**src/rtl/prog_loader_if.sv**
```systemverilog
// Bundles the loader's control strobes, UART byte stream and instruction-memory write port.
// The master side drives the control and byte inputs. The slave side is the loader itself.
interface prog_loader_if #(
    parameter int ADDR_W = 14
);
    logic              start;
    logic              abort;
    logic              byte_valid;
    logic [7:0]        rx_byte;
    logic              mem_we;
    logic [ADDR_W-1:0] mem_addr;
    logic [31:0]       mem_wdata;
    logic              busy;
    logic              done;
    logic [1:0]        err_code;
    logic [ADDR_W:0]   words_loaded;

    modport master (
        output start, abort, byte_valid, rx_byte,
        input  mem_we, mem_addr, mem_wdata, busy, done, err_code, words_loaded
    );

    modport slave (
        input  start, abort, byte_valid, rx_byte,
        output mem_we, mem_addr, mem_wdata, busy, done, err_code, words_loaded
    );
endinterface

```
**src/rtl/prog_loader.sv**
```systemverilog
// Packs a length-prefixed UART byte stream into 32-bit words and writes them to instruction memory.
// The frame is a 16-bit big-endian word count followed by that many big-endian 32-bit words.
module prog_loader #(
    parameter int ADDR_W      = 14,
    parameter int TIMEOUT_CYC = 1000000
) (
    input  logic          clock,
    input  logic          rst_n,
    prog_loader_if.slave  bus
);
    localparam int          TMO_W   = $clog2(TIMEOUT_CYC);
    localparam int unsigned MAX_LEN = 32'd1 << ADDR_W;

    typedef enum logic [2:0] {
        S_IDLE,
        S_LEN_HI,
        S_LEN_LO,
        S_DATA,
        S_DONE,
        S_ERR
    } state_t;

    state_t            state_reg,     state_next;
    logic [15:0]       len_reg,       len_next;
    logic [1:0]        byte_cnt_reg,  byte_cnt_next;
    logic [TMO_W-1:0]  tmo_cnt_reg,   tmo_cnt_next;
    logic [23:0]       word_reg,      word_next;
    logic              mem_we_reg,    mem_we_next;
    logic [ADDR_W-1:0] mem_addr_reg,  mem_addr_next;
    logic [31:0]       mem_wdata_reg, mem_wdata_next;
    logic [1:0]        err_reg,       err_next;
    logic [ADDR_W:0]   wl_reg,        wl_next;

    logic [15:0]       len_full;
    logic              tmo_hit;
    logic              last_word;

    always_ff @(posedge clock or negedge rst_n) begin
        if (!rst_n) begin
            state_reg     <= S_IDLE;
            len_reg       <= '0;
            byte_cnt_reg  <= '0;
            tmo_cnt_reg   <= '0;
            word_reg      <= '0;
            mem_we_reg    <= 1'b0;
            mem_addr_reg  <= '0;
            mem_wdata_reg <= '0;
            err_reg       <= '0;
            wl_reg        <= '0;
        end else begin
            state_reg     <= state_next;
            len_reg       <= len_next;
            byte_cnt_reg  <= byte_cnt_next;
            tmo_cnt_reg   <= tmo_cnt_next;
            word_reg      <= word_next;
            mem_we_reg    <= mem_we_next;
            mem_addr_reg  <= mem_addr_next;
            mem_wdata_reg <= mem_wdata_next;
            err_reg       <= err_next;
            wl_reg        <= wl_next;
        end
    end

    assign len_full  = {len_reg[15:8], bus.rx_byte};
    // The counter reaches TIMEOUT_CYC-1 on this idle edge.
    assign tmo_hit   = (tmo_cnt_reg == TMO_W'(TIMEOUT_CYC - 2));
    // The word index is the words-loaded count, so it never wraps within a frame.
    assign last_word = ((32'(wl_reg) + 32'd1) == 32'(len_reg));

    always_comb begin
        state_next     = state_reg;
        len_next       = len_reg;
        byte_cnt_next  = byte_cnt_reg;
        tmo_cnt_next   = tmo_cnt_reg;
        word_next      = word_reg;
        mem_we_next    = 1'b0;
        mem_addr_next  = mem_addr_reg;
        mem_wdata_next = mem_wdata_reg;
        err_next       = err_reg;
        wl_next        = wl_reg;

        if (bus.abort) begin
            state_next    = S_IDLE;
            err_next      = 2'd0;
            byte_cnt_next = '0;
            tmo_cnt_next  = '0;
        end else begin
            case (state_reg)
                S_IDLE, S_DONE, S_ERR: begin
                    if (bus.start) begin
                        state_next    = S_LEN_HI;
                        err_next      = 2'd0;
                        wl_next       = '0;
                        byte_cnt_next = '0;
                        tmo_cnt_next  = '0;
                        len_next      = '0;
                    end
                end
                S_LEN_HI: begin
                    if (bus.byte_valid) begin
                        len_next[15:8] = bus.rx_byte;
                        tmo_cnt_next   = '0;
                        state_next     = S_LEN_LO;
                    end
                end
                S_LEN_LO: begin
                    if (bus.byte_valid) begin
                        len_next      = len_full;
                        tmo_cnt_next  = '0;
                        byte_cnt_next = '0;
                        if (len_full == 16'd0) begin
                            state_next = S_DONE;
                        end else if (32'(len_full) > MAX_LEN) begin
                            state_next = S_ERR;
                            err_next   = 2'd1;
                        end else begin
                            state_next = S_DATA;
                        end
                    end else if (tmo_hit) begin
                        state_next = S_ERR;
                        err_next   = 2'd2;
                    end else begin
                        tmo_cnt_next = tmo_cnt_reg + TMO_W'(1);
                    end
                end
                S_DATA: begin
                    if (bus.byte_valid) begin
                        tmo_cnt_next  = '0;
                        byte_cnt_next = byte_cnt_reg + 2'd1;
                        word_next     = {word_reg[15:0], bus.rx_byte};
                        if (byte_cnt_reg == 2'd3) begin
                            mem_we_next    = 1'b1;
                            mem_addr_next  = wl_reg[ADDR_W-1:0];
                            mem_wdata_next = {word_reg, bus.rx_byte};
                            wl_next        = wl_reg + 1'b1;
                            if (last_word) begin
                                state_next = S_DONE;
                            end
                        end
                    end else if (tmo_hit) begin
                        // A partially assembled word is simply abandoned.
                        state_next = S_ERR;
                        err_next   = 2'd2;
                    end else begin
                        tmo_cnt_next = tmo_cnt_reg + TMO_W'(1);
                    end
                end
                default: state_next = S_IDLE;
            endcase
        end
    end

    assign bus.mem_we       = mem_we_reg;
    assign bus.mem_addr     = mem_addr_reg;
    assign bus.mem_wdata    = mem_wdata_reg;
    assign bus.err_code     = err_reg;
    assign bus.words_loaded = wl_reg;
    assign bus.busy         = (state_reg == S_LEN_HI) || (state_reg == S_LEN_LO) || (state_reg == S_DATA);
    assign bus.done         = (state_reg == S_DONE);
endmodule

```
**src/flat_wrapper.sv**
```systemverilog
// flat-port wrapper written by rule: the top's interface ports become plain ports
module prog_loader_flat 
#(
    parameter int ADDR_W      = 14,
    parameter int TIMEOUT_CYC = 1000000
)
  (clock, rst_n, bus_start, bus_abort, bus_byte_valid, bus_rx_byte, bus_mem_we, bus_mem_addr, bus_mem_wdata, bus_busy, bus_done, bus_err_code, bus_words_loaded);
  prog_loader_if #(.ADDR_W(ADDR_W)) bus_i ();
  input  logic clock;
  input  logic rst_n;
  input wire logic [$bits(bus_i.start)-1:0] bus_start;
  input wire logic [$bits(bus_i.abort)-1:0] bus_abort;
  input wire logic [$bits(bus_i.byte_valid)-1:0] bus_byte_valid;
  input wire logic [$bits(bus_i.rx_byte)-1:0] bus_rx_byte;
  output wire logic [$bits(bus_i.mem_we)-1:0] bus_mem_we;
  output wire logic [$bits(bus_i.mem_addr)-1:0] bus_mem_addr;
  output wire logic [$bits(bus_i.mem_wdata)-1:0] bus_mem_wdata;
  output wire logic [$bits(bus_i.busy)-1:0] bus_busy;
  output wire logic [$bits(bus_i.done)-1:0] bus_done;
  output wire logic [$bits(bus_i.err_code)-1:0] bus_err_code;
  output wire logic [$bits(bus_i.words_loaded)-1:0] bus_words_loaded;
  assign bus_i.start = bus_start;
  assign bus_i.abort = bus_abort;
  assign bus_i.byte_valid = bus_byte_valid;
  assign bus_i.rx_byte = bus_rx_byte;
  assign bus_mem_we = bus_i.mem_we;
  assign bus_mem_addr = bus_i.mem_addr;
  assign bus_mem_wdata = bus_i.mem_wdata;
  assign bus_busy = bus_i.busy;
  assign bus_done = bus_i.done;
  assign bus_err_code = bus_i.err_code;
  assign bus_words_loaded = bus_i.words_loaded;
  prog_loader #(.ADDR_W(ADDR_W), .TIMEOUT_CYC(TIMEOUT_CYC)) u_core (.clock(clock), .rst_n(rst_n), .bus(bus_i));
endmodule
```
**config.mk**
```make
export PLATFORM = asap7
export DESIGN_NAME = prog_loader_flat
export DESIGN_NICKNAME = d
export VERILOG_FILES = /design/src/rtl/prog_loader_if.sv /design/src/rtl/prog_loader.sv /design/src/flat_wrapper.sv
export SDC_FILE = /design/constraint.sdc
export NUM_CORES = 1
export LEC_CHECK = 0
export ABC_CLOCK_PERIOD_IN_PS = 379
export BUFFER_PORTS_ARGS = -buffer_cell BUFx2_ASAP7_75t_R
export CORE_ASPECT_RATIO = 1.1
export CORE_MARGIN = 1
export CORE_UTILIZATION = 54
export CORNER = TC
export CTS_CLUSTER_SIZE = 28
export DETAILED_ROUTE_END_ITERATION = 7
export PLACE_DENSITY_LB_ADDON = 0.08
export SYNTH_ARGS = -nofsm -noshare
export SYNTH_HDL_FRONTEND = slang
export SYNTH_SLANG_ARGS = --single-unit
```
**constraint.sdc**
```tcl
# times in ps, capacitances in fF
create_clock -name clock -period 379 [get_ports clock]
set_input_delay 75.8 -clock clock [delete_from_list [all_inputs] [get_ports clock]]
set_output_delay 75.8 -clock clock [all_outputs]
set_load 1 [all_outputs]
```
==> results of run 1 <==
==> routing by layer <==
layer  vias to the layer above  GRT usage  routed length, um
M1                        2753          -                  -
M3                         389      0.224               1080
M7                           -          0                  0
M4                          63     0.0283                165
M2                        4077      0.226                725
M5                           0     0.0236                 55
M6                           0          0                  0
==> worst max-delay path by stage <==
stage	startpoint	endpoint	slack (ps)	cells after the start
final	u_core.bus.words_loaded[2]	u_core.state_reg[0]	-4	8
after global routing	u_core.bus.words_loaded[2]	u_core.state_reg[0]	-8	9
after CTS	u_core.bus.words_loaded[0]	u_core.state_reg[0]	0.3	8
after detailed placement	u_core.bus.words_loaded[2]	u_core.state_reg[0]	-8	8
after global placement	u_core.bus.words_loaded[1]	u_core.state_reg[0]	-4	8
after floorplan	u_core.tmo_cnt_reg[2]	u_core.tmo_cnt_reg[18]	-21	8
==> cells by family after synthesis <==
logic type,count (synthesis),share of synthesized area
buffers and inverters,146,0.0768
XOR/XNOR,17,0.0269
AO/OA/AOI/OAI,203,0.213
AND/OR/NAND/NOR,222,0.203
flip-flops,129,0.480
other,1,0.000429
==> per-stage QoR <==
| step | setup WS, ps | total power, mW |
|---|---|---|
| 6_report | -4.44 | 1.28 |
| 5_1_grt | -8.38 | 1.33 |
| 4_1_cts | 0.282 | 1.28 |
| 3_5_place_dp | -7.67 | 0.882 |
| 3_3_place_gp | -4.36 | 0.874 |
| 2_1_floorplan | -21.4 | 0.804 |
==> repair_timing <==
item	CTS	global route
setup endpoints to repair	2	8
pin swaps	4	11
setup buffers	2	5
cloned	1	0
resized for setup	1	5
==> cells in the mapped netlist <==
cell type    instances
AOI21x1             43
NAND3x1              2
BUFx2               46
XOR2x2               6
INVx1               99
AOI22x1              1
AND4x1               5
TIEHIx1              1
AO21x1              56
AND3x1              29
AO22x1               1
AND2x2              37
OR4x1               15
AO31x2               2
AO221x1              3
NAND2x1             41
NOR2x1              24
XNOR2x2             10
BUFx6f               1
OR2x2               14
DFFASRHQNx1        129
NOR3x1               7
OR3x1               36
XNOR2x1              1
OA211x2             13
AND5x1               4
AO32x1               6
OAI22x1              1
OAI21x1             24
AO21x2               3
OR5x1                8
OA21x2              50
==> power by group through the flow <==
| stage | combinational (mW) | sequential (mW) | clock (mW) |
|---|---|---|---|
| 3_3_place_gp | 0.396 | 0.478 | 0 |
| 5_1_grt | 0.432 | 0.477 | 0.418 |
| 2_1_floorplan | 0.347 | 0.457 | 0 |
| 3_5_place_dp | 0.402 | 0.480 | 0 |
| 4_1_cts | 0.405 | 0.473 | 0.404 |
| 6_report | 0.411 | 0.472 | 0.401 |
==> critical path, cell delays in order (launching register included) <==
cell,delay [ps]
DFFASRHQNx1,68
OR4x1,48
BUFx6f,25
OA21x2,24
OR4x1,37
OR5x1,51
OR5x1,58
AO22x2,35
AOI22x1,14
==> placed cells by master, fill, tap and decap left out, types with 3 or more instances in the layout <==
| cell type | instances |
|---|---|
| AND5x1 | 4 |
| NAND2x1 | 41 |
| DFFASRHQNx1 | 129 |
| BUFx6f | 6 |
| AND2x2 | 37 |
| TIEHIx1 | 129 |
| OR4x1 | 15 |
| OA211x2 | 13 |
| OAI21x1 | 24 |
| AND4x1 | 5 |
| BUFx2 | 81 |
| AO21x1 | 56 |
| XOR2x2 | 6 |
| AO32x1 | 6 |
| AND3x1 | 29 |
| OR5x1 | 7 |
| OR3x1 | 36 |
| AOI21x1 | 43 |
| XNOR2x2 | 10 |
| INVx1 | 98 |
| BUFx10 | 19 |
| AO221x1 | 3 |
| OR2x2 | 14 |
| OA21x2 | 50 |
| AO21x2 | 3 |
| NOR2x1 | 23 |
| BUFx3 | 56 |
| NOR3x1 | 6 |
==> layout make-up <==
class	instances	area [sq um]
tie	129	5.64
tap	106	3.09
clock buffer	26	4.62
clock inverter	3	0.248
multi-input combinational	442	45.3
inverter	99	4.34
sequential	129	48.9
timing repair buffer	140	11.5
fill	1041	63.3
==> summary.txt, run 1 <==
Run status
  • Outcome: finished, violations left
  • Failing checks: setup timing

Floorplanning
  • I/O Pins: 79
  • Initial cell density of the core: 0.545
  • Die Width: 15.1 um
  • Cell Rows: 53
  • Core area: 187 sq um
  • DIE AREA: 248 sq um
  • DIE HEIGHT: 16.4 um

Global route
  • Grt total ovfl: 0
  • Vias in the first global route: 6,784
  • GRT Total Usage: 0.103
  • First-pass GRT wire length: 3.28 mm
  • Largest net degree at the start of global routing: 57

Synth
  • Cells after Synth: 718
  • Yosys top cell by area: DFFASRHQNx1
  • Seq cells post-synth: 129
  • Synthesized cell area: 102 sq um
  • Post-synthesis sequential area ratio: 0.480
  • Synth Area per Inst: 0.142 sq um
  • Synth area leaders: DFFASRHQNx1, OA21x2, AOI21x1
  • Synth warn: 1
  • Distinct cell type count after synthesis: 32
  • Synth top area share: 0.480

Pwr
  • P_leak: 96.2 nW
  • Internal power: 0.847 mW
  • Switching Fraction: 0.341
  • Switching pwr: 0.438 mW
  • Comb power frac: 0.320
  • PwrDens: 10,400 nW/um^2
  • Peak VDD IR: 0.00320 V
  • Flop pwr share: 0.367
  • Clk pwr share: 0.312

Timing
  • Final WS setup: -4.44 ps
  • Final setup viols: 1
  • RSZ-0062 raised after global routing: true
  • Slew margin rel.: 0.531
  • Worst-Margin Slew: 150 ps
  • Clock Skew: 5.04 ps
  • Final hold viol count: 0
  • Slew Viols, Final: 0
  • Highest Clock Rate: 2610 MHz
  • Fin crit period: 383 ps
  • Min Hold Slack: 12.1 ps
  • Setup tns final: -4.44 ps
  • Fin crit share: 1.01

Worst setup path
  • Crit path max fanout: 7
  • Crit end category: flip-flop
  • Critical path class: reg2reg
  • Reg-to-reg slack, setup: -4 ps
  • Reg-to-reg startpoint: u_core.bus.words_loaded[2]
  • Reg2reg path depth: 8
  • Critical Path RT: 440 ps
  • Worst Path Arrival: 445 ps
  • FF-to-FF End: u_core.state_reg[0]
  • CP Launch Type: flip-flop

Clock tree
  • CTS tree: done
  • Clock sinks: 129
  • Root Buffer: BUFx4
  • Num CTS Buffers: 17
  • H-tree levels: 4
  • Hold Buf Count CTS: 0
  • Clock Latency Late Sink: 83 ps
  • Clk pin slew, worst setup/hold paths: 14 ps
  • Clock Tree Buf Depth: 2

Placed design
  • Placed cell area: 118 sq um
  • IO buf count: 78
  • DP Cell Count: 1,037
  • GPL Wtd Cong: 0.565
  • Detailed placement HPWL: 1.52 mm

Cells and area
  • Final Cell Area: 124 sq um
  • N_diodes: 0
  • Area grow syn2layout: 21.4%
  • Max FFs per register: 32
  • Share of cells above drive strength 1: 0.319
  • Core Util, Final: 0.661
  • Nets@finish: 971
  • Final non-filler cell total: 1,074

Detailed routing
  • Drt drc: 0
  • Routed wire length: 2.03 mm
  • DRT iter0 DRCs: 250
  • Vias post-DR: 7,282
  • Wire length per cell: 1.89 um
  • ANT nets after route: 0
  • Via/cell ratio: 6.78
  • Router iterations before antenna repair: 4

Worst hold path
  • Hold crit path type: in2async

Job
  • Max-cap violations: 0
Note: power is estimated with default switching activity, not from simulation.
==> run 2: changes to the inputs <==
--- a/config.mk
+++ b/config.mk
@@ -5,10 +5,10 @@
 export SDC_FILE = /design/constraint.sdc
 export NUM_CORES = 1
 export LEC_CHECK = 0
-export ABC_CLOCK_PERIOD_IN_PS = 379
+export ABC_CLOCK_PERIOD_IN_PS = 340
 export BUFFER_PORTS_ARGS = -buffer_cell BUFx2_ASAP7_75t_R
 export CORE_ASPECT_RATIO = 1.1
-export CORE_MARGIN = 1
+export CORE_MARGIN = 3
 export CORE_UTILIZATION = 54
 export CORNER = TC
 export CTS_CLUSTER_SIZE = 28
==> constraint.sdc (replaced) <==
# times in ps, capacitances in fF
create_clock -name clock -period 340 [get_ports clock]
set_input_delay 68 -clock clock [delete_from_list [all_inputs] [get_ports clock]]
set_output_delay 68 -clock clock [all_outputs]
set_load 1 [all_outputs]
==> summary.txt, run 2 (synthesis gave the netlist of run 1 again) <==
Run status
  • Outcome: finished, violations left
  • Failing checks: setup timing

Detailed routing
  • DR WL M3: 1.11 mm (+2.9%)
  • DRT iter0 DRCs: 248 (-0.80%)
  • Drt drc: 0 (unchanged)
  • Wire length per cell: 1.97 um (+4.5%)
  • M2 WL: 845 um (+17%)
  • Via/cell ratio: 6.74 (-0.58%)
  • ANT nets after route: 0 (unchanged)
  • WL M4: 200 um (+21%)
  • Router iterations before antenna repair: 4 (unchanged)
  • Vias post-DR: 7,543 (+3.6%)
  • Routed wire length: 2.21 mm (+8.8%)

Global route
  • Grt total ovfl: 0 (unchanged)
  • Vias in the first global route: 6,882 (+1.4%)
  • GRT Total Usage: 0.0683 (-0.0345)
  • First-pass GRT wire length: 3.50 mm (+6.6%)
  • Largest net degree at the start of global routing: 40 (-30%)

Clock tree
  • Clock sinks: 129 (unchanged)
  • Clk pin slew, worst setup/hold paths: 15 ps (about the same)
  • Clock Tree Buf Depth: 2 (unchanged)
  • CTS tree: done
  • Num CTS Buffers: 17 (unchanged)
  • Clock Latency Late Sink: 85 ps (about the same)
  • H-tree levels: 4 (unchanged)
  • Root Buffer: BUFx4

Worst setup path
  • Worst Path Arrival: 441 ps (-4 ps)
  • Critical path cell sequence: OR4x1, BUFx6f, OR3x1, OA211x2, OR4x1, OR5x1, AO22x2, AOI22x1
  • Max stage delay cell, worst path: DFFASRHQNx1
  • CP Buf/Inv Count: 1 (unchanged)
  • Max incr delay on CP: 67 ps (about the same)
  • Crit path max fanout: 12 (+5)
  • Worst path top cell family by delay: simple AND/OR/NAND/NOR gates
  • Critical Path RT: 402 ps (-38 ps)
  • Cell mode on critical path: OR4x1
  • Crit end category: flip-flop
  • Critical path class: reg2reg
  • CP Launch Type: flip-flop

Placed design
  • IO buf count: 78 (unchanged)
  • Detailed placement HPWL: 1.69 mm (+11%)
  • Placement Setup Slack: -52.7 ps (-45.1 ps)
  • DP Cell Count: 1,072 (+3.4%)
  • GPL Wtd Cong: 0.540 (-4.4%)

Cells and area
  • Commonest cells after routing, fill and taps aside: DFFASRHQNx1, TIEHIx1, INVx1, BUFx3, BUFx2
  • Max FFs per register: 32 (unchanged)
  • Nets@finish: 1,015 (+4.5%)
  • Fill cells: 972 (-6.6%)
  • Final non-filler cell total: 1,119 (+4.2%)
  • N_diodes: 0 (unchanged)
  • Share of cells above drive strength 1: 0.349 (+0.0296)
  • Area grow syn2layout: 26.1%

Floorplanning
  • Die Width: 19.1 um (+26%)
  • Initial cell density of the core: 0.555 (+0.0105)
  • DIE AREA: 390 sq um (+57%)
  • Cell Rows: 52 (-1.9%)
  • I/O Pins: 79 (unchanged)
  • Core area: 183 sq um (-1.9%)
  • DIE HEIGHT: 20.4 um (+24%)

Timing
  • Final hold viol count: 0 (unchanged)
  • RSZ-0062 raised after global routing: true
  • Worst-Margin Slew: 131 ps (-19.1 ps)
  • Slew Viols, Final: 0 (unchanged)
  • Final WS setup: -39.3 ps (-34.9 ps)
  • Final setup viols: 7 (+6)
  • Slew margin rel.: 0.591 (+0.0596)
  • Clock Skew: 5.89 ps (+0.844 ps)
  • Fin crit share: 1.12 (+0.104)
  • Fin crit period: 379 ps (-4.14 ps)
  • Highest Clock Rate: 2640 MHz (+1.1%)

Worst hold path
  • Hold crit path type: in2async

Job
  • Max-cap violations: 0 (unchanged)

Pwr
  • P_leak: 106 nW (+10%)
  • PwrDens: 11,700 nW/um^2 (+12%)
  • Peak VDD IR: 0.00382 V (+19%)
==> run 2: cell type report <==
cell class	instances	area [sq um]	share of cell area
Timing Repair Buffer	184	15.8	0.123
Clock buffer	24	4.58	0.0356
Clock inverter	8	0.991	0.00772
Tie cell	129	5.64	0.0439
Sequential cell	129	48.9	0.381
Multi-Input combinational cell	442	45.2	0.351
Inverter	99	4.36	0.0339
Tap cell	104	3.03	0.0236
==> run 2: path summary, 6_finish.rpt <==
check,startpoint,to,slack (ps),cells past startpoint
max,u_core.bus.words_loaded[1],u_core.state_reg[0],-39,8
min reg2reg,u_core.bus.mem_addr[9],u_core.bus.mem_addr[9],58,1
min in group clock,bus_rx_byte[1],u_core.word_reg[1],16,2
max in group asynchronous,rst_n,u_core.tmo_cnt_reg[6],209,3
max reg2reg,u_core.bus.words_loaded[1],u_core.state_reg[0],-39,8
min,rst_n,u_core.bus.mem_addr[11],14,2
==> run 2: power by group <==
group / internal, mW / leakage (nW) / switching, mW
Combinational: 0.258 / 77.5 / 0.246
Clock: 0.287 / 7.70 / 0.193
Sequential: 0.437 / 21.0 / 0.0772
Total: 0.982 / 106 / 0.517
==> run 2: timing repair <==
action / in CTS / in global routing
setup buffers: 6 / 8
pin swaps: 9 / 12
resized for setup: 2 / 0
hold buffers: 1 / 0
setup endpoints to repair: 15 / 21
hold endpoints to repair: 9 / 0
==> run 2: metrics by stage <==
step / instance area (sq um) / hold WS [ps] / TNS, ps / power (mW) / utilization
final: 128 / 14.3 / -185 / 1.50 / 0.700
after global routing: 128 / 11.1 / -252 / 1.55 / 0.700
after CTS: 128 / 13.3 / -195 / 1.50 / 0.696
after detailed placement: 122 / 58.9 / -230 / 1.02 / 0.662
after global placement: 122 / 58.4 / -184 / 1.01 / 0.662
after floorplan: 108 / 46.8 / -397 / 0.897 / -
==> run 2: per-layer routing <==
metal,global-route usage,part of all wire
M2,0.154,0.38
M3,0.141,0.50
M4,0.0204,0.091
M5,0.0157,0.022
M6,0,0
M7,0,0
==> run 3: changes to the inputs <==
--- a/config.mk
+++ b/config.mk
@@ -14,6 +14,7 @@
 export CTS_CLUSTER_SIZE = 28
 export DETAILED_ROUTE_END_ITERATION = 7
 export PLACE_DENSITY_LB_ADDON = 0.08
+export REMOVE_ABC_BUFFERS = 1
 export SYNTH_ARGS = -nofsm -noshare
 export SYNTH_HDL_FRONTEND = slang
 export SYNTH_SLANG_ARGS = --single-unit
==> constraint.sdc (replaced) <==
# times in ps, capacitances in fF
create_clock -name clock -period 340 [get_ports clock]
set_input_delay 34 -clock clock [delete_from_list [all_inputs] [get_ports clock]]
set_output_delay 34 -clock clock [all_outputs]
set_load 1 [all_outputs]
==> summary.txt, run 3 (synthesis gave the netlist of run 1 again) <==
Placed design
  • IO buf count: 78 (unchanged)
  • GPL Wtd Cong: 0.582 (+7.9%)
  • Detailed placement HPWL: 1.65 mm (-2.2%)

Clock tree
  • CTS tree: done
  • Clk pin slew, worst setup/hold paths: 15 ps (about the same)
  • Clock Latency Late Sink: 85 ps (about the same)
  • Root Buffer: BUFx4
  • Clock Tree Buf Depth: 2 (unchanged)
  • Clock sinks: 129 (unchanged)
  • H-tree levels: 4 (unchanged)
  • Num CTS Buffers: 17 (unchanged)

Global route
  • Largest net degree at the start of global routing: 57 (+43%)
  • Grt total ovfl: 0 (unchanged)
  • Vias in the first global route: 6,928 (+0.67%)
  • GRT Total Usage: 0.0690 (+0.000676)
  • First-pass GRT wire length: 3.54 mm (+1.1%)

Detailed routing
  • Routed wire length: 2.24 mm (+1.5%)
  • Vias post-DR: 7,610 (+0.89%)
  • Wire length per cell: 1.98 um (+0.29%)
  • ANT nets after route: 0 (unchanged)
  • Via/cell ratio: 6.72 (-0.36%)
  • Drt drc: 0 (unchanged)
  • DRT iter0 DRCs: 196 (-21%)
  • Router iterations before antenna repair: 3 (-1)

Timing
  • Worst-Margin Slew: 196 ps (+65.0 ps)
  • Slew margin rel.: 0.388 (-0.203)
  • RSZ-0062 raised after global routing: true
  • Slew Viols, Final: 0 (unchanged)
  • Fin crit period: 383 ps (+3.87 ps)
  • Final hold viol count: 0 (unchanged)
  • Setup tns final: -192 ps (-7.05 ps)
  • Fin crit share: 1.13 (+0.0114)
  • Highest Clock Rate: 2610 MHz (-1.0%)
  • Final WS setup: -43.2 ps (-3.87 ps)
  • Final setup viols: 7 (unchanged)
  • Clock Skew: 7.29 ps (+1.40 ps)

Floorplanning
  • I/O Pins: 79 (unchanged)
  • DIE AREA: 390 sq um (unchanged)
  • DIE HEIGHT: 20.4 um (unchanged)
  • Die Width: 19.1 um (unchanged)
  • Core area: 183 sq um (unchanged)
  • Initial cell density of the core: 0.555 (unchanged)
  • Cell Rows: 52 (unchanged)

Cells and area
  • Fill cells: 952 (-2.1%)
  • Area grow syn2layout: 26.5%
  • Core Util, Final: 0.702 (+0.00214)
  • Commonest cells after routing, fill and taps aside: DFFASRHQNx1, TIEHIx1, BUFx2, INVx1, BUFx3
  • Nets@finish: 1,029 (+1.4%)
  • Max FFs per register: 32 (unchanged)
  • N_diodes: 0 (unchanged)
  • Share of cells above drive strength 1: 0.362 (+0.0127)

Worst hold path
  • Hold depth: 4
  • Hold crit path type: in2reg
  • Hold path endpoint: u_core.len_reg[14]
  • HP Start: bus_rx_byte[6]

Worst setup path
  • CP Launch Type: flip-flop
  • Crit path max fanout: 11 (-1)
  • Critical path class: reg2reg
  • Critical Path RT: 402 ps (about the same)
  • Reg-to-reg startpoint: u_core.bus.words_loaded[0]
  • Reg2reg path depth: 8 (unchanged)
  • FF-to-FF End: u_core.state_reg[0]
  • Crit end category: flip-flop
  • Reg-to-reg slack, setup: -43 ps (-4 ps)
  • Worst Path Arrival: 445 ps (+4 ps)

Run status
  • Failing checks: setup timing
  • Outcome: finished, violations left

Pwr
  • Flop pwr share: 0.352 (+0.009)
  • Internal power: 0.940 mW (-4.2%)
  • P_leak: 106 nW (-0.40%)
  • Comb power frac: 0.345 (+0.009)
  • Switching Fraction: 0.355 (+0.0103)
  • Switching pwr: 0.518 mW (+0.18%)
  • PwrDens: 11,300 nW/um^2 (-3.0%)
  • Clk pwr share: 0.303 (-0.018)
  • Peak VDD IR: 0.00434 V (+13%)

Job
  • Max-cap violations: 0 (unchanged)
[run 3: changes by cell type in the layout (fill, tap and decap cells not counted), moves of 2 or more]
cell	change
INVx4	+4
BUFx8	-2
INVx3	+2
BUFx10	-3
INVx5	-3
BUFx6f	-4
BUFx3	-3
BUFx2	+22
[run 3: cell type report]
| type | instances | area, sq um | share of cell area |
|---|---|---|---|
| flip-flops and latches | 129 | 48.9 | 0.379 |
| multi-input cells | 442 | 45.3 | 0.352 |
| repair buffers | 198 | 16.8 | 0.130 |
| tie cells | 129 | 5.64 | 0.0438 |
| inverters | 99 | 4.36 | 0.0338 |
| clock buffers | 21 | 3.89 | 0.0302 |
| well taps | 104 | 3.03 | 0.0235 |
| clock inverters | 11 | 0.977 | 0.00758 |
[run 3: worst max-delay path by stage]
stage                                           from                         end  slack [ps]  cells after the start
after global routing      u_core.bus.words_loaded[0]         u_core.state_reg[0]         -53                      8
final                     u_core.bus.words_loaded[0]         u_core.state_reg[0]         -43                      8
after detailed placement  u_core.bus.words_loaded[1]         u_core.state_reg[0]         -58                      8
after floorplan                  u_core.state_reg[2]  u_core.bus.words_loaded[9]        -422                      8
after global placement    u_core.bus.words_loaded[1]         u_core.state_reg[0]         -48                      8
after CTS                 u_core.bus.words_loaded[0]         u_core.state_reg[0]         -41                      8
[run 3: power groups by stage]
| stage | clock network [mW] | registers (mW) | logic (mW) |
|---|---|---|---|
| finish | 0.442 | 0.513 | 0.503 |
| global route | 0.459 | 0.517 | 0.528 |
| CTS | 0.446 | 0.513 | 0.500 |
| detailed placement | 0 | 0.520 | 0.493 |
| global placement | 0 | 0.519 | 0.487 |
| floorplan | 0 | 0.535 | 0.339 |
[run 3: repair_timing]
action / in CTS / in global routing
setup endpoints to repair: 22 / 37
hold buffers: 19 / 3
setup buffers: 6 / 6
pin swaps: 11 / 6
gates resized for setup: 3 / 4
endpoints found under the hold margin: 77 / 9
[run 3: worst max-delay path, stage by stage (launching register included)]
cell,delay [ps]
DFFASRHQNx1,73
OR4x1,47
BUFx6f,24
OA21x2,25
OR4x1,37
OR5x1,44
OR5x1,60
AO22x2,33
AOI22x1,14
[run 3: per-layer routing]
layer | part of all wire | up-vias | global-route usage | wire (um)
M3 | 0.52 | 414 | 0.145 | 1160
M5 | 0.025 | 0 | 0.0161 | 55
M4 | 0.099 | 58 | 0.0210 | 222
M7 | 0 | - | 0 | 0
M6 | 0 | 0 | 0 | 0
M1 | - | 2871 | - | -
M2 | 0.36 | 4267 | 0.151 | 804
[run 3: metrics by stage]
stage | hold slack [ps] | instance area (sq um) | std cells | total power, mW | setup WS, ps
after floorplan | 12.8 | 104 | 799 | 0.874 | -422
after global placement | 57.6 | 121 | 1068 | 1.01 | -48.1
after detailed placement | 58.2 | 121 | 1068 | 1.01 | -58.0
after CTS | 0.191 | 128 | 1124 | 1.46 | -41.4
after global routing | 1.97 | 129 | 1133 | 1.50 | -53.0
final | 3.37 | 129 | 1133 | 1.46 | -43.2
